--- config.mk ---
export PLATFORM = asap7
export DESIGN_NAME = blink_request_scheduler
export DESIGN_NICKNAME = d
export VERILOG_FILES = /design/src/rtl/blink_sched_pkg.sv /design/src/rtl/blink_request_scheduler_timer.sv /design/src/rtl/blink_request_scheduler.sv
export SDC_FILE = /design/constraint.sdc
export NUM_CORES = 1
export LEC_CHECK = 0
export BUFFER_PORTS_ARGS = -buffer_cell BUFx2_ASAP7_75t_R
export CAP_MARGIN = 15
export CORE_ASPECT_RATIO = 0.75
export CORE_MARGIN = 1
export CORE_UTILIZATION = 45
export CORNER = WC
export DETAILED_ROUTE_END_ITERATION = 8
export GPL_TIMING_DRIVEN = 1
export PLACE_DENSITY = 0.73
export SLEW_MARGIN = 20
export SYNTH_ARGS = -nofsm -noshare
export SYNTH_HDL_FRONTEND = slang
export SYNTH_SLANG_ARGS = --single-unit
--- constraint.sdc ---
# times in ps, capacitances in fF
create_clock -name i_Clk -period 520 [get_ports i_Clk]
set_clock_uncertainty 10 [all_clocks]
set_input_delay 26 -clock i_Clk [delete_from_list [all_inputs] [get_ports i_Clk]]
set_output_delay 26 -clock i_Clk [all_outputs]
set_load 1 [all_outputs]
--- src/rtl/blink_sched_pkg.sv ---
// Shared types and helpers for the blink request scheduler.
// Holds the FSM state encoding and the round-robin next-grant search.
package blink_sched_pkg;

  localparam logic [1:0] STATE_IDLE = 2'd0;
  localparam logic [1:0] STATE_RUN  = 2'd1;
  localparam logic [1:0] STATE_DONE = 2'd2;
  localparam logic [1:0] STATE_GAP  = 2'd3;

  typedef enum logic [1:0] {
    ST_IDLE = STATE_IDLE,
    ST_RUN  = STATE_RUN,
    ST_DONE = STATE_DONE,
    ST_GAP  = STATE_GAP
  } state_t;

  localparam int unsigned MAX_REQ = 8;

  // Walks upward from ptr+1 (wrapping at n) and returns the first set request.
  // Returns ptr unchanged when no request in range is set.
  function automatic logic [2:0] rr_next_index(input logic [7:0]   req,
                                               input logic [2:0]   ptr,
                                               input int unsigned  n);
    logic [2:0] cand;
    logic [2:0] idx;
    logic       found;
    cand  = ptr;
    idx   = ptr;
    found = 1'b0;
    for (int unsigned k = 0; k < MAX_REQ; k++) begin
      if (k < n) begin
        cand = (cand == 3'(n - 1)) ? 3'd0 : cand + 3'd1;
        if (!found && req[cand]) begin
          idx   = cand;
          found = 1'b1;
        end
      end
    end
    return idx;
  endfunction

  function automatic logic [7:0] idx_to_onehot(input logic [2:0] idx);
    return 8'b1 << idx;
  endfunction

endpackage

--- src/rtl/blink_request_scheduler_timer.sv ---
// Shared half-period timebase: counts 0..COUNT_LIMIT-1 while enabled and
// flags the last count so the scheduler can act on the wrapping edge.
module half_period_timer #(
  parameter int COUNT_LIMIT = 10
) (
  input  logic i_Clk,
  input  logic i_Rst,
  input  logic i_Clear,
  input  logic i_Enable,
  output logic o_Wrap
);

  localparam int TW = (COUNT_LIMIT > 2) ? $clog2(COUNT_LIMIT) : 1;
  localparam logic [TW-1:0] LAST = TW'(COUNT_LIMIT - 1);

  logic [TW-1:0] count_q;
  logic [TW-1:0] count_d;
  logic          at_last;

  assign at_last = (count_q == LAST);

  always_comb begin
    count_d = count_q;
    if (i_Clear) begin
      count_d = '0;
    end else if (i_Enable) begin
      count_d = at_last ? '0 : count_q + TW'(1);
    end
  end

  always_ff @(posedge i_Clk or posedge i_Rst) begin
    if (i_Rst) begin
      count_q <= '0;
    end else begin
      count_q <= count_d;
    end
  end

  // Clear wins over a coincident wrap so a restarted count never fires early.
  assign o_Wrap = i_Enable && !i_Clear && at_last;

endmodule

--- src/rtl/blink_request_scheduler.sv ---
// Round-robin blink scheduler: one shared timer, bursts of NUM_BLINKS blinks
// per grant followed by a dark gap. Optional owner-drop abort: BLINK_SCHED_ABORT_EN.
module blink_request_scheduler
  import blink_sched_pkg::*;
#(
  parameter int NUM_REQ     = 4,
  parameter int COUNT_LIMIT = 10,
  parameter int NUM_BLINKS  = 3
) (
  input  logic               i_Clk,
  input  logic               i_Rst,
  input  logic [NUM_REQ-1:0] i_Req,
  output logic [NUM_REQ-1:0] o_Grant,
  output logic [NUM_REQ-1:0] o_LED,
  output logic               o_Busy,
  output logic               o_Done
);

  localparam int BW = (NUM_BLINKS > 1) ? $clog2(NUM_BLINKS + 1) : 1;
  localparam logic [BW-1:0] LAST_BLINK = BW'(NUM_BLINKS - 1);
  localparam logic [BW-1:0] ALL_BLINKS = BW'(NUM_BLINKS);
  localparam logic [2:0]    PTR_RESET  = 3'(NUM_REQ - 1);

  state_t             state_q, state_d;
  logic [NUM_REQ-1:0] grant_q, grant_d;
  logic [NUM_REQ-1:0] led_q,   led_d;
  logic [2:0]         ptr_q,   ptr_d;
  logic [BW-1:0]      blinks_q, blinks_d;
  logic               toggle_q, toggle_d;
  logic               busy_q,  busy_d;
  logic               done_q,  done_d;

  logic               timer_clear;
  logic               timer_enable;
  logic               timer_wrap;
  logic [2:0]         next_idx;
  logic [NUM_REQ-1:0] next_grant;
  logic               owner_req;

  assign next_idx   = rr_next_index(8'(i_Req), ptr_q, NUM_REQ);
  assign next_grant = NUM_REQ'(idx_to_onehot(next_idx));
  assign owner_req  = |(i_Req & grant_q);

  half_period_timer #(
    .COUNT_LIMIT (COUNT_LIMIT)
  ) u_timer (
    .i_Clk    (i_Clk),
    .i_Rst    (i_Rst),
    .i_Clear  (timer_clear),
    .i_Enable (timer_enable),
    .o_Wrap   (timer_wrap)
  );

  always_comb begin
    state_d      = state_q;
    grant_d      = grant_q;
    led_d        = led_q;
    ptr_d        = ptr_q;
    blinks_d     = blinks_q;
    toggle_d     = toggle_q;
    busy_d       = busy_q;
    done_d       = done_q;
    timer_clear  = 1'b0;
    timer_enable = 1'b0;

    case (state_q)
      ST_IDLE: begin
        timer_clear = 1'b1;
        if (|i_Req) begin
          grant_d  = next_grant;
          ptr_d    = next_idx;
          toggle_d = 1'b0;
          blinks_d = '0;
          led_d    = '0;
          busy_d   = 1'b1;
          state_d  = ST_RUN;
        end
      end

      ST_RUN: begin
`ifdef BLINK_SCHED_ABORT_EN
        if (!owner_req) begin
          // Owner let go: skip DONE, keep the pointer so fairness is unchanged.
          timer_clear = 1'b1;
          grant_d     = '0;
          led_d       = '0;
          toggle_d    = 1'b0;
          state_d     = ST_GAP;
        end else
`endif
        begin
          timer_enable = 1'b1;
          if (timer_wrap) begin
            toggle_d = !toggle_q;
            led_d    = toggle_q ? '0 : grant_q;
            if (toggle_q) begin
              if (blinks_q == LAST_BLINK) begin
                blinks_d = ALL_BLINKS;
                done_d   = 1'b1;
                state_d  = ST_DONE;
              end else begin
                blinks_d = blinks_q + BW'(1);
              end
            end
          end
        end
      end

      ST_DONE: begin
        timer_clear = 1'b1;
        grant_d     = '0;
        led_d       = '0;
        done_d      = 1'b0;
        state_d     = ST_GAP;
      end

      ST_GAP: begin
        timer_enable = 1'b1;
        if (timer_wrap) begin
          busy_d  = 1'b0;
          state_d = ST_IDLE;
        end
      end

      default: begin
        state_d = ST_IDLE;
      end
    endcase
  end

  always_ff @(posedge i_Clk or posedge i_Rst) begin
    if (i_Rst) begin
      state_q  <= ST_IDLE;
      grant_q  <= '0;
      led_q    <= '0;
      ptr_q    <= PTR_RESET;
      blinks_q <= '0;
      toggle_q <= 1'b0;
      busy_q   <= 1'b0;
      done_q   <= 1'b0;
    end else begin
      state_q  <= state_d;
      grant_q  <= grant_d;
      led_q    <= led_d;
      ptr_q    <= ptr_d;
      blinks_q <= blinks_d;
      toggle_q <= toggle_d;
      busy_q   <= busy_d;
      done_q   <= done_d;
    end
  end

  assign o_Grant = grant_q;
  assign o_LED   = led_q;
  assign o_Busy  = busy_q;
  assign o_Done  = done_q;

`ifndef BLINK_SCHED_ABORT_EN
  logic unused_owner_req;
  assign unused_owner_req = owner_req;
`endif

endmodule

==> impl_results.md, run 1 <==
- Placed cells: 226
- Drt pass-1 iters: 4
- Post-route M2 wirelength: between 100 and 150 µm
- Flops & latches, synth: 22
- F_max: 2032 MHz
- ANT cells: 0
- Leakage: 228.4 nW
- P&R area growth vs syn: 15.77%
- Worst-Skew Late Latency: ~72 ps
- Synth top area share: around two fifths
- Reg power frac: ~34%
- Fin cells: 232
- Syn avg cell area: about 0.14 µm²
- Compound-gate portion of the synthesized area: 25.91%
- Worst Reg-to-Reg Cells: 7
- Fin. max-slew vios: 0
- DR iter-0 viols: 53
- Relative slew slack: a little under three fifths
- WL final: roughly 360 µm
- Setup ws final: about 28 ps
- Seq/Total Area, Yosys: between 40% and 50%
- Worst Path Required: 557 ps
- First-pass GRT wire length: between 500 and 600 µm
- Routed vias: 1462
- Via/cell ratio: between 6 and 7
- Sw Share: 40.37%
- Post-route minimum period: ~500 ps
- Placer Congestion: approximately 0.54
- Worst r2r src: ptr_q[0]
- Total power: approximately 0.00021 W
- Initial core utilization: about 47%
- Power share of the clock group: between 8 and 9%
- Comb power frac: 58.1%
- IO Port Bufs: 15
- Status: finished clean
- Post_cts resized: 0
- Largest net degree at the start of global routing: 15
- Share of synthesized cell area in full adder, half adder and majority cells: 0%
- DR WL M4: between 30 and 40 µm
- Top Ports: 16
- Yosys cell types: 35
- Number of nets in the layout: 197
- Min Hold Slack: approximately 15 ps
- DIE AREA: ~77 µm²
- Vias in the first global route: 1285
- Pwr dens: 8851 nW/µm²
- Cell area after synthesis: a little over 20 µm²
- Largest family of logic cells by synthesized area: compound AO/OA/AOI/OAI gates
- Root Driver: BUFx2
- CTS tree: done
- Rows: 21
- Antenna-violating nets left: 0
- Worst min-delay path class: primary input to asynchronous set/reset pin
- RSZ-0062 raised after global routing: false
- Crit path launch type: flip-flop
- Post-place setup slack: 33.63 ps
- Simple logic cell fraction of the synthesized area: a little under 20%
- R2R setup slack: 28 ps
- Net Sw Power: ~0.000085 W
- Int Power: between 0.0001 and 0.00015 W
- Clock sinks: 22
- Core footprint: around 44 µm²
- VDD IR max: approximately 2700 µV
- Synth Instances: approximately 150
- DR WL M3: around 170 µm
- Die W: roughly 9.8 µm
- # Max-Cap Violations: 0
- DRC errors left: 0
- Area share of xor/xnor cells in the synthesized design: ~4.1%
- Least-Margin Pin Slew: 136.7 ps
- Clock-pin transition on the worst setup and hold timing paths: just over 60 ps
- WP data arrival: around 530 ps
- CP max FO: 7
- Hold Vio Cnt, Final: 0
- Fillers: about 240
- Synth Warn #: 1
- Kind of critical path: flip-flop to flip-flop
- Wire length per cell: between 1.5 and 2 µm
- Overflow after GRT: 0
- Share of cells above drive strength 1: 34.21%
- Period utilization: a little over nine tenths
- CTS Buf Count: 3
- Setup tns final: 0 ps
- FF-to-FF End: o_Grant[3]
- Final setup fails: 0
- Leading post-synthesis cells by cell area: DFFASRHQNx1 (41%), AO21x1 (6.9%), AND2x2 (4.7%)
- CTS max path bufs: 2
- H-tree levels: 1
- Vert. Die Dim: roughly 7.8 µm
- Gr usage total: 5.798%
- Top cell type by total area after synthesis: DFFASRHQNx1
- Final HPWL from detailed placement: 279.8 µm
- CP endpoint kind: flip-flop
power by group through the flow:
stage               Combinational [W]   Clock, W  Sequential [W]
CTS                          0.000121  0.0000178       0.0000701
global placement             0.000119          0       0.0000709
finish                       0.000122  0.0000175       0.0000701
detailed placement           0.000121          0       0.0000712
global route                 0.000127  0.0000187       0.0000713
floorplan                    0.000112          0       0.0000667
cell usage after synthesis:
cell,n
OA21x2,5
BUFx2,2
AND3x2,1
BUFx4,1
XNOR2x2,1
AO221x1,1
NAND2x1,2
AOI22x1,1
AO31x2,1
AND4x1,6
OR3x1,9
OR4x1,1
OAI21x1,6
XNOR2x1,2
OR4x2,1
OAI22x1,1
BUFx6f,2
AND3x1,3
NOR2x1,3
OA211x2,6
OR2x2,6
AO32x1,4
AO21x1,16
DFFASRHQNx1,22
AND2x4,1
AO21x2,1
AND2x2,11
BUFx3,4
INVx1,21
AOI21x1,4
TIEHIx1,1
AO22x2,1
AO22x1,1
XOR2x2,2
INVx2,1
worst max path at each step:
stage | from | to | slack (ps)
floorplan | ptr_q[2] | o_Grant[1] | 35
finish | ptr_q[0] | o_Grant[3] | 28
global route | ptr_q[0] | o_Grant[3] | 18
global placement | ptr_q[0] | o_Grant[0] | 42
detailed placement | ptr_q[0] | o_Grant[1] | 34
CTS | ptr_q[0] | o_Grant[3] | 30
cell type report:
type | count | area, µm² | area share, %
clock buffers | 3 | 0.2187 | 0.9248
clock inverters | 1 | 0.07290 | 0.3083
inverters | 22 | 0.9769 | 4.131
multi-input cells | 97 | 10.18 | 43.03
flip-flops and latches | 22 | 8.340 | 35.27
well taps | 42 | 1.225 | 5.179
tie cells | 22 | 0.9623 | 4.069
repair buffers | 23 | 1.677 | 7.090
flip-flops by register name, indices dropped and copies added, names as in the netlist:
register,count
ptr_q,3
state_q,2
o_Done,1
o_Grant,4
o_Busy,1
toggle_q,1
blinks_q,2
o_LED,4
u_timer.count_q,4
placed cells by master, fill, tap and decap left out, drive strengths merged, types with 4 or more instances in the layout:
| cell type | n |
|---|---|
| OA211 | 6 |
| AOI21 | 4 |
| AND4 | 6 |
| OR3 | 9 |
| TIEHI | 22 |
| BUF | 26 |
| INV | 23 |
| OAI21 | 6 |
| AND2 | 12 |
| AO21 | 17 |
| OR2 | 6 |
| AO32 | 4 |
| OA21 | 5 |
| DFFASRHQN | 22 |
| AND3 | 4 |
routing by layer:
layer  track usage (%)  part of all wire (%)  vias to the layer above
M7                   0                     0                        -
M5              0.4657                   1.1                        0
M4               2.138                   9.2                        9
M2               14.10                    41                      786
M6                   0                     0                        0
M3               11.46                    48                       96
M1                   -                     -                      571
per-stage QoR:
step | util, % | instance area, µm²
finish | 54.01 | 23.65
global route | 54.01 | 23.65
CTS | 54.01 | 23.65
detailed placement | 53.01 | 23.21
global placement | 53.01 | 23.21
floorplan | - | 21.35
critical path, cell delays in order, from the launching register on:
cell	delay, ps
DFFASRHQNx1	135
OA211x2	81
AO31x2	39
AO21x1	42
OA21x2	32
AO22x1	48
AOI22x1	35
AO32x1	46
what timing repair did:
| action | 4_1_cts | 5_1_grt |
|---|---|---|
| endpoints found under the setup margin | 0 | 0 |
| hold endpoints to repair | 8 | 0 |
| setup buffers | 0 | 0 |
| hold buffers | 2 | 0 |
logic make-up after synthesis:
group                  count (synthesis)
other                                  1
XOR/XNOR                               5
AND/OR/NAND/NOR                       44
flip-flops                            22
buffers and inverters                 31
AO/OA/AOI/OAI                         48
No activity file was read; power rests on OpenSTA's default activity.
==> run 2, diff against run 1 <==
CORE_UTILIZATION = 58   (was 45)
PLACE_DENSITY = 0.88   (was 0.73)
==> run 2 against run 1 <==
Total power up 1.5%. Clock power about the same. Register-to-register slack better by 10 ps. Non-clock buffer count up 1. First-iteration DRC count down 40%. Core utilization up 17 points. Setup slack better by 10 ps. Design area down 0.43%. Count of clock-buffer cells in the layout unchanged. Via count up 4.5%. Critical path depth up 1. Combinational power up 3%. Critical endpoint is now o_Grant[1].
==> impl_results.md, run 2 (synthesis results as in run 1) <==
- IO Port Bufs: 15 (unchanged)
- Crit path launch type: flip-flop
- Placed cells: 222 (-1.8%)
- Kind of critical path: flip-flop to flip-flop
- Final setup fails: 0 (unchanged)
- Worst r2r src: ptr_q[0]
- WP data arrival: 545 ps (+15 ps)
- Overflow after GRT: 0 (unchanged)
- FF-to-FF End: o_Grant[1]
- Final HPWL from detailed placement: 289.9 µm (+3.6%)
- Fin. max-slew vios: 0 (unchanged)
- Wire length per cell: 1.612 µm (+3.9%)
- Least-Margin Pin Slew: 189.6 ps (+52.85 ps)
- Worst Reg-to-Reg Cells: 8 (+1)
- Top Ports: 16 (unchanged)
- Period utilization: 92.74% (-1.9 points)
- Pwr dens: 9025 nW/µm² (+2.0%)
- Vias in the first global route: 1351 (+5.1%)
- Status: finished clean
- Via/cell ratio: 6.731 (+6.8%)
- Post-route minimum period: 482.2 ps (-9.955 ps)
- Worst min-delay path class: primary input to asynchronous set/reset pin
- Most frequent cells in the layout: BUFx2 (27), DFFASRHQNx1 (22), TIEHIx1 (22)
- Hold Vio Cnt, Final: 0 (unchanged)
- DRC errors left: 0 (unchanged)
- Routed vias: 1528 (+4.5%)
- Number of nets in the layout: 198 (+0.51%)
- CP max stage cell: DFFASRHQNx1
- Crit-path max cell delay: 107 ps (-28 ps)
- Vert. Die Dim: 7.139 µm (-8.9%)
- F_max: 2074 MHz (+2.1%)
- Clock-pin transition on the worst setup and hold timing paths: 62 ps (about the same)
- Crit-path cells: BUFx2 > INVx2 > OR3x1 > OA211x2 > AO21x1 > OR4x1 > AND2x4 > AO32x1
- Drt pass-1 iters: 3 (-1)
- Min Hold Slack: 3.023 ps (-12.43 ps)
- R2R setup slack: 38 ps (+10 ps)
- Die W: 8.852 µm (-9.5%)
- P&R area growth vs syn: 15.27%
- # Max-Cap Violations: 0 (unchanged)
- CTS max path bufs: 2 (unchanged)
- Root Driver: BUFx2
- Rows: 18 (-14%)
- Leakage: 229.3 nW (+0.41%)
- RSZ-0062 raised after global routing: false
- DIE AREA: 63.19 µm² (-18%)
- Total power: 0.0002125 W (+1.5%)
- Antenna-violating nets left: 0 (unchanged)
- Fillers: 169 (-31%)
- Most common cell after layout, fill and taps aside: BUFx2
- CP endpoint kind: flip-flop
- Setup tns final: 0 ps (unchanged)
- H-tree levels: 1 (unchanged)
- Post_cts resized: 0 (unchanged)
- First-pass GRT wire length: 605 µm (+3.4%)
- Worst Path Required: 583 ps (+25 ps)
- Clock sinks: 22 (unchanged)
- VDD IR max: 2829 µV (+3.6%)
- WL final: 366 µm (+1.7%)
- Worst setup path startpoint: ptr_q[0]
- Worst-Skew Late Latency: 73 ps (+2 ps)
- Relative slew slack: 40.75% (-17 points)
- Hold buffer count at CTS: 1 (-1)
- Area of the multi-input gates: 10.18 µm² (unchanged)
- FF+latch area: 8.340 µm² (unchanged)
- Initial core utilization: 61.77% (+15 points)
- Share of cells above drive strength 1: 34.55% (+0.34 points)
- CTS Buf Count: 3 (unchanged)
- CP max FO: 10 (+3)
- Placer Congestion: 0.5481 (+1.5%)
- Largest net degree at the start of global routing: 15 (unchanged)
- DR iter-0 viols: 32 (-40%)
- ANT cells: 0 (unchanged)
- Gr usage total: 7.494% (+1.7 points)
- Fin cells: 227 (-2.2%)
- Post-CTS Setup Bufs: 0 (unchanged)
- Core footprint: 33.07 µm² (-24%)
- CTS tree: done
## run 2: changes by cell type in the layout (fill, tap and decap cells not counted)
cell / before / now
BUFx2: 26 / 27
## run 2: through the flow
step / util [%] / worst slack (ps) / instance area [µm²]
after floorplan: - / 35.14 / 21.35
after global placement: 70.11 / 50.87 / 23.18
after detailed placement: 70.11 / 44.87 / 23.18
after CTS: 71.21 / 36.45 / 23.55
after global routing: 71.21 / 27.09 / 23.55
final: 71.21 / 37.76 / 23.55
## run 2: final cells by class
class                   instances  share of cell area, %
well taps                      36                  4.458
tie cells                      22                  4.087
clock inverters                 1                 0.3096
multi-input cells              97                  43.22
repair buffers                 24                  7.430
clock buffers                   3                 0.9288
inverters                      22                  4.149
flip-flops and latches         22                  35.42
## run 2: worst max-delay path, delay by kind of cell (launching register included)
family | cells | cell delay [ps]
buffers and inverters | 2 | 85
flip-flops | 1 | 107
AND/OR/NAND/NOR | 3 | 142
AO/OA/AOI/OAI | 3 | 139
## run 2: worst max path at each step
stage                 endpoint  slack [ps]  cells past startpoint
finish              o_Grant[1]          38                      8
global route        o_Grant[1]          27                      8
CTS                 o_Grant[1]          36                      8
detailed placement  o_Grant[1]          45                      8
global placement    o_Grant[0]          51                      8
floorplan           o_Grant[1]          35                      8
## run 2: where the power goes
| part | leakage (nW) | internal, W | switching (W) | total (W) |
|---|---|---|---|---|
| clock | 3.89 | 0.00000535 | 0.0000122 | 0.0000175 |
| sequential | 49.1 | 0.0000562 | 0.0000128 | 0.0000690 |
| combinational | 176 | 0.0000643 | 0.0000615 | 0.000126 |
## run 2: routing by layer
| layer | vias up | track usage, % | wire length [µm] |
|---|---|---|---|
| M7 | - | 0 | 0 |
| M6 | 0 | 0 | 0 |
| M5 | 0 | 0.9894 | 4 |
| M4 | 8 | 2.887 | 48 |
| M3 | 111 | 14.80 | 177 |
| M2 | 836 | 17.90 | 136 |
| M1 | 573 | - | - |
==> run 3, diff against run 2 <==
SYNTH_HIERARCHICAL = 1   (was unset)
SYNTH_MINIMUM_KEEP_SIZE = 0   (was unset)
==> run 3 against run 2 <==
Setup slack better by 8.8 ps. Core utilization decreased by 0.79 points. Total power is 39% lower. Count of clock-buffer cells in the layout stayed put. Largest cell class unchanged.
==> impl_results.md, run 3 <==
- ANT cells: 0 (unchanged)
- Final HPWL from detailed placement: 293 µm (+1.1%)
- Clock-pin transition on the worst setup and hold timing paths: 63 ps (about the same)
- Routed vias: 1445 (-5.4%)
- Clock sinks: 22 (unchanged)
- Vias in the first global route: 1345 (-0.44%)
- CTS Buf Count: 3 (unchanged)
- Share of synthesized cell area in full adder, half adder and majority cells: 0% (unchanged)
- CTS max path bufs: 2 (unchanged)
- Hold Vio Cnt, Final: 0 (unchanged)
- Synth top area share: 43.07% (+2.2 points)
- Antenna-violating nets left: 0 (unchanged)
- Post_cts resized: 0 (unchanged)
- Rows: 18 (unchanged)
- Synth Warn #: 33 (+32)
- Comb power frac: 44.4% (-15 points)
- Setup tns final: 0 ps (unchanged)
- Flops & latches, synth: 22 (unchanged)
- Top cell type by total area after synthesis: DFFASRHQNx1
- Post-route M2 wirelength: 124 µm (-8.8%)
- Int Power: 0.00007890 W (-37%)
- Fillers: 171 (+1.2%)
- Kind of critical path: flip-flop to flip-flop
- Power share of the clock group: 13.8% (+5.5 points)
- Worst setup path startpoint: state_q[0]
- Worst r2r src: state_q[0]
- CP endpoint kind: flip-flop
- Simple logic cell fraction of the synthesized area: 20.63% (+0.79 points)
- Syn avg cell area: 0.1345 µm² (-0.61%)
- Worst-Skew Late Latency: 75 ps (about the same)
- F_max: 2112 MHz (+1.9%)
- Final setup fails: 0 (unchanged)
- Top Ports: 16 (unchanged)
- Synth cell count leaders: DFFASRHQNx1 (22), INVx1 (20), AO21x1 (16), AND2x2 (10)
- Core footprint: 32.28 µm² (-2.4%)
- Crit path launch type: flip-flop
- Leading post-synthesis cells by cell area: DFFASRHQNx1 (43%), AO21x1 (7.2%), AND2x2 (4.5%)
- WL final: 360 µm (-1.6%)
- Most common cell after layout, fill and taps aside: BUFx2
- Drt pass-1 iters: 2 (-1)
- Period utilization: 91.05% (-1.7 points)
- Pwr dens: 5688 nW/µm² (-37%)
- IO Port Bufs: 15 (unchanged)
- Least-Margin Pin Slew: 129.3 ps (-60.28 ps)
- Count leader, synth: DFFASRHQNx1
- Area share of xor/xnor cells in the synthesized design: 3.389% (-0.68 points)
- Fin. max-slew vios: 0 (unchanged)
- CTS tree: done
- FF-to-FF End: blinks_q[1]
- DR WL M4: 49 µm (+2.1%)
- Synth Instances: 144 (-4.6%)
- Die W: 8.671 µm (-2.0%)
- WP data arrival: 513 ps (-32 ps)
- Area of the multi-input gates: 9.287 µm² (-8.7%)
- Worst Reg-to-Reg Cells: 8 (unchanged)
- H-tree levels: 1 (unchanged)
- Yosys cell types: 29 (-17%)
- Share of cells above drive strength 1: 29.35% (-5.2 points)
- CP max FO: 7 (-3)
- Cell area after synthesis: 19.36 µm² (-5.2%)
- Gr usage total: 7.799% (+0.30 points)
- First-pass GRT wire length: 605 µm (unchanged)
- Largest family of logic cells by synthesized area: compound AO/OA/AOI/OAI gates
- Leakage: 222.3 nW (-3.1%)
- Worst min-delay path class: primary input to asynchronous set/reset pin
- DR iter-0 viols: 45 (+41%)
- VDD IR max: 1215 µV (-57%)
- Sw Share: 38.81% (-1.9 points)
- DIE AREA: 60.72 µm² (-3.9%)
- Most frequent cells in the layout: BUFx2 (26), DFFASRHQNx1 (22), TIEHIx1 (22)
- Compound-gate portion of the synthesized area: 23.95% (-2.0 points)
- Relative slew slack: 59.59% (+19 points)
- P&R area growth vs syn: 17.40%
- Worst Path Required: 560 ps (-23 ps)
- Status: finished clean
- RSZ-0062 raised after global routing: false
- DRC errors left: 0 (unchanged)
- Largest net degree at the start of global routing: 19 (+4)
- Number of nets in the layout: 191 (-3.5%)
- R2R setup slack: 47 ps (+9 ps)
- Via/cell ratio: 6.568 (-2.4%)
- Post-route minimum period: 473.5 ps (-8.772 ps)
- Async set-reset flop share out of synthesis: 100.0% (unchanged)
- Predominant post-synthesis flop cell: DFFASRHQNx1
- Vert. Die Dim: 7.003 µm (-1.9%)
- Total power: 0.0001293 W (-39%)
- # Max-Cap Violations: 0 (unchanged)
- Root Driver: BUFx2
- Post-CTS Setup Bufs: 0 (unchanged)
- DR WL M3: 178 µm (+0.56%)
- Wire length per cell: 1.636 µm (+1.5%)
- Reg power frac: 41.8% (+9.3 points)
- Overflow after GRT: 0 (unchanged)
- Net Sw Power: 0.00005018 W (-42%)
- Placer Congestion: 0.5511 (+0.55%)
- Hold buffer count at CTS: 3 (+2)
- FF+latch area: 8.340 µm² (unchanged)
- Initial core utilization: 59.98% (-1.8 points)
- Seq/Total Area, Yosys: 43.07% (+2.2 points)
run 3: cell types whose count changed after synthesis, sizes merged, moves of 3 or more:
cell   delta
OAI22     +3
OR3       -3
AND3      +3
AND4      -5
NAND2     +5
OR2       -5
OA211     -4
AOI21     -3
run 3: final cells by class:
type / instances / share of cell area [%]
clock inverters: 1 / 0.3207
flip-flops and latches: 22 / 36.69
multi-input cells: 89 / 40.86
clock buffers: 3 / 0.9622
inverters: 24 / 4.939
repair buffers: 23 / 7.377
tie cells: 22 / 4.233
well taps: 36 / 4.618
run 3: power groups by stage:
| stage | clock network (W) | registers (W) | logic (W) |
|---|---|---|---|
| 6_report | 0.0000179 | 0.0000540 | 0.0000574 |
| 5_1_grt | 0.0000191 | 0.0000547 | 0.0000603 |
| 4_1_cts | 0.0000180 | 0.0000539 | 0.0000573 |
| 3_5_place_dp | 0 | 0.0000550 | 0.0000569 |
| 3_3_place_gp | 0 | 0.0000546 | 0.0000552 |
| 2_1_floorplan | 0 | 0.0000536 | 0.0000492 |
run 3: cell families (layout without fill, tap and decap cells):
logic type / count (synthesis) / count (layout)
compound gates: 42 / 42
xor+xnor: 4 / 4
buf+inv: 31 / 51
flops: 22 / 22
other cells: 2 / 22
simple gates: 43 / 43
run 3: stage by stage:
step / setup WS [ps] / instance area (µm²) / instances / hold slack (ps) / utilization, %
after floorplan: 13.51 / 20.25 / 164 / 0.5890 / -
after global placement: 65.55 / 22.22 / 213 / 32.23 / 68.83
after detailed placement: 54.58 / 22.22 / 213 / 33.11 / 68.83
after CTS: 46.90 / 22.73 / 220 / 12.26 / 70.42
after global routing: 27.88 / 22.73 / 220 / 14.81 / 70.42
final: 46.54 / 22.73 / 220 / 12.56 / 70.42
run 3: layer usage:
layer | track usage, % | part of all wire, % | vias to the layer above
M1 | - | - | 545
M2 | 17.47 | 34 | 779
M3 | 15.94 | 49 | 109
M4 | 2.607 | 14 | 12
M5 | 2.010 | 2.2 | 0
M6 | 0 | 0 | 0
M7 | 0 | 0 | -
run 3: how the worst max path moves through the flow:
stage,to,slack [ps],cells past startpoint
CTS,blinks_q[1],47,8
finish,blinks_q[1],47,8
detailed placement,blinks_q[1],55,8
global route,blinks_q[1],28,8
global placement,blinks_q[1],66,8
floorplan,blinks_q[1],14,8
run 3: worst max-delay path, stage by stage, from the launching register on:
cell and delay (ps):
DFFASRHQNx1 117, INVx2 23, INVx2 17, NOR2x1 29
AND5x1 97, OA211x2 64, AND3x1 38, OA21x2 31
AO21x1 22
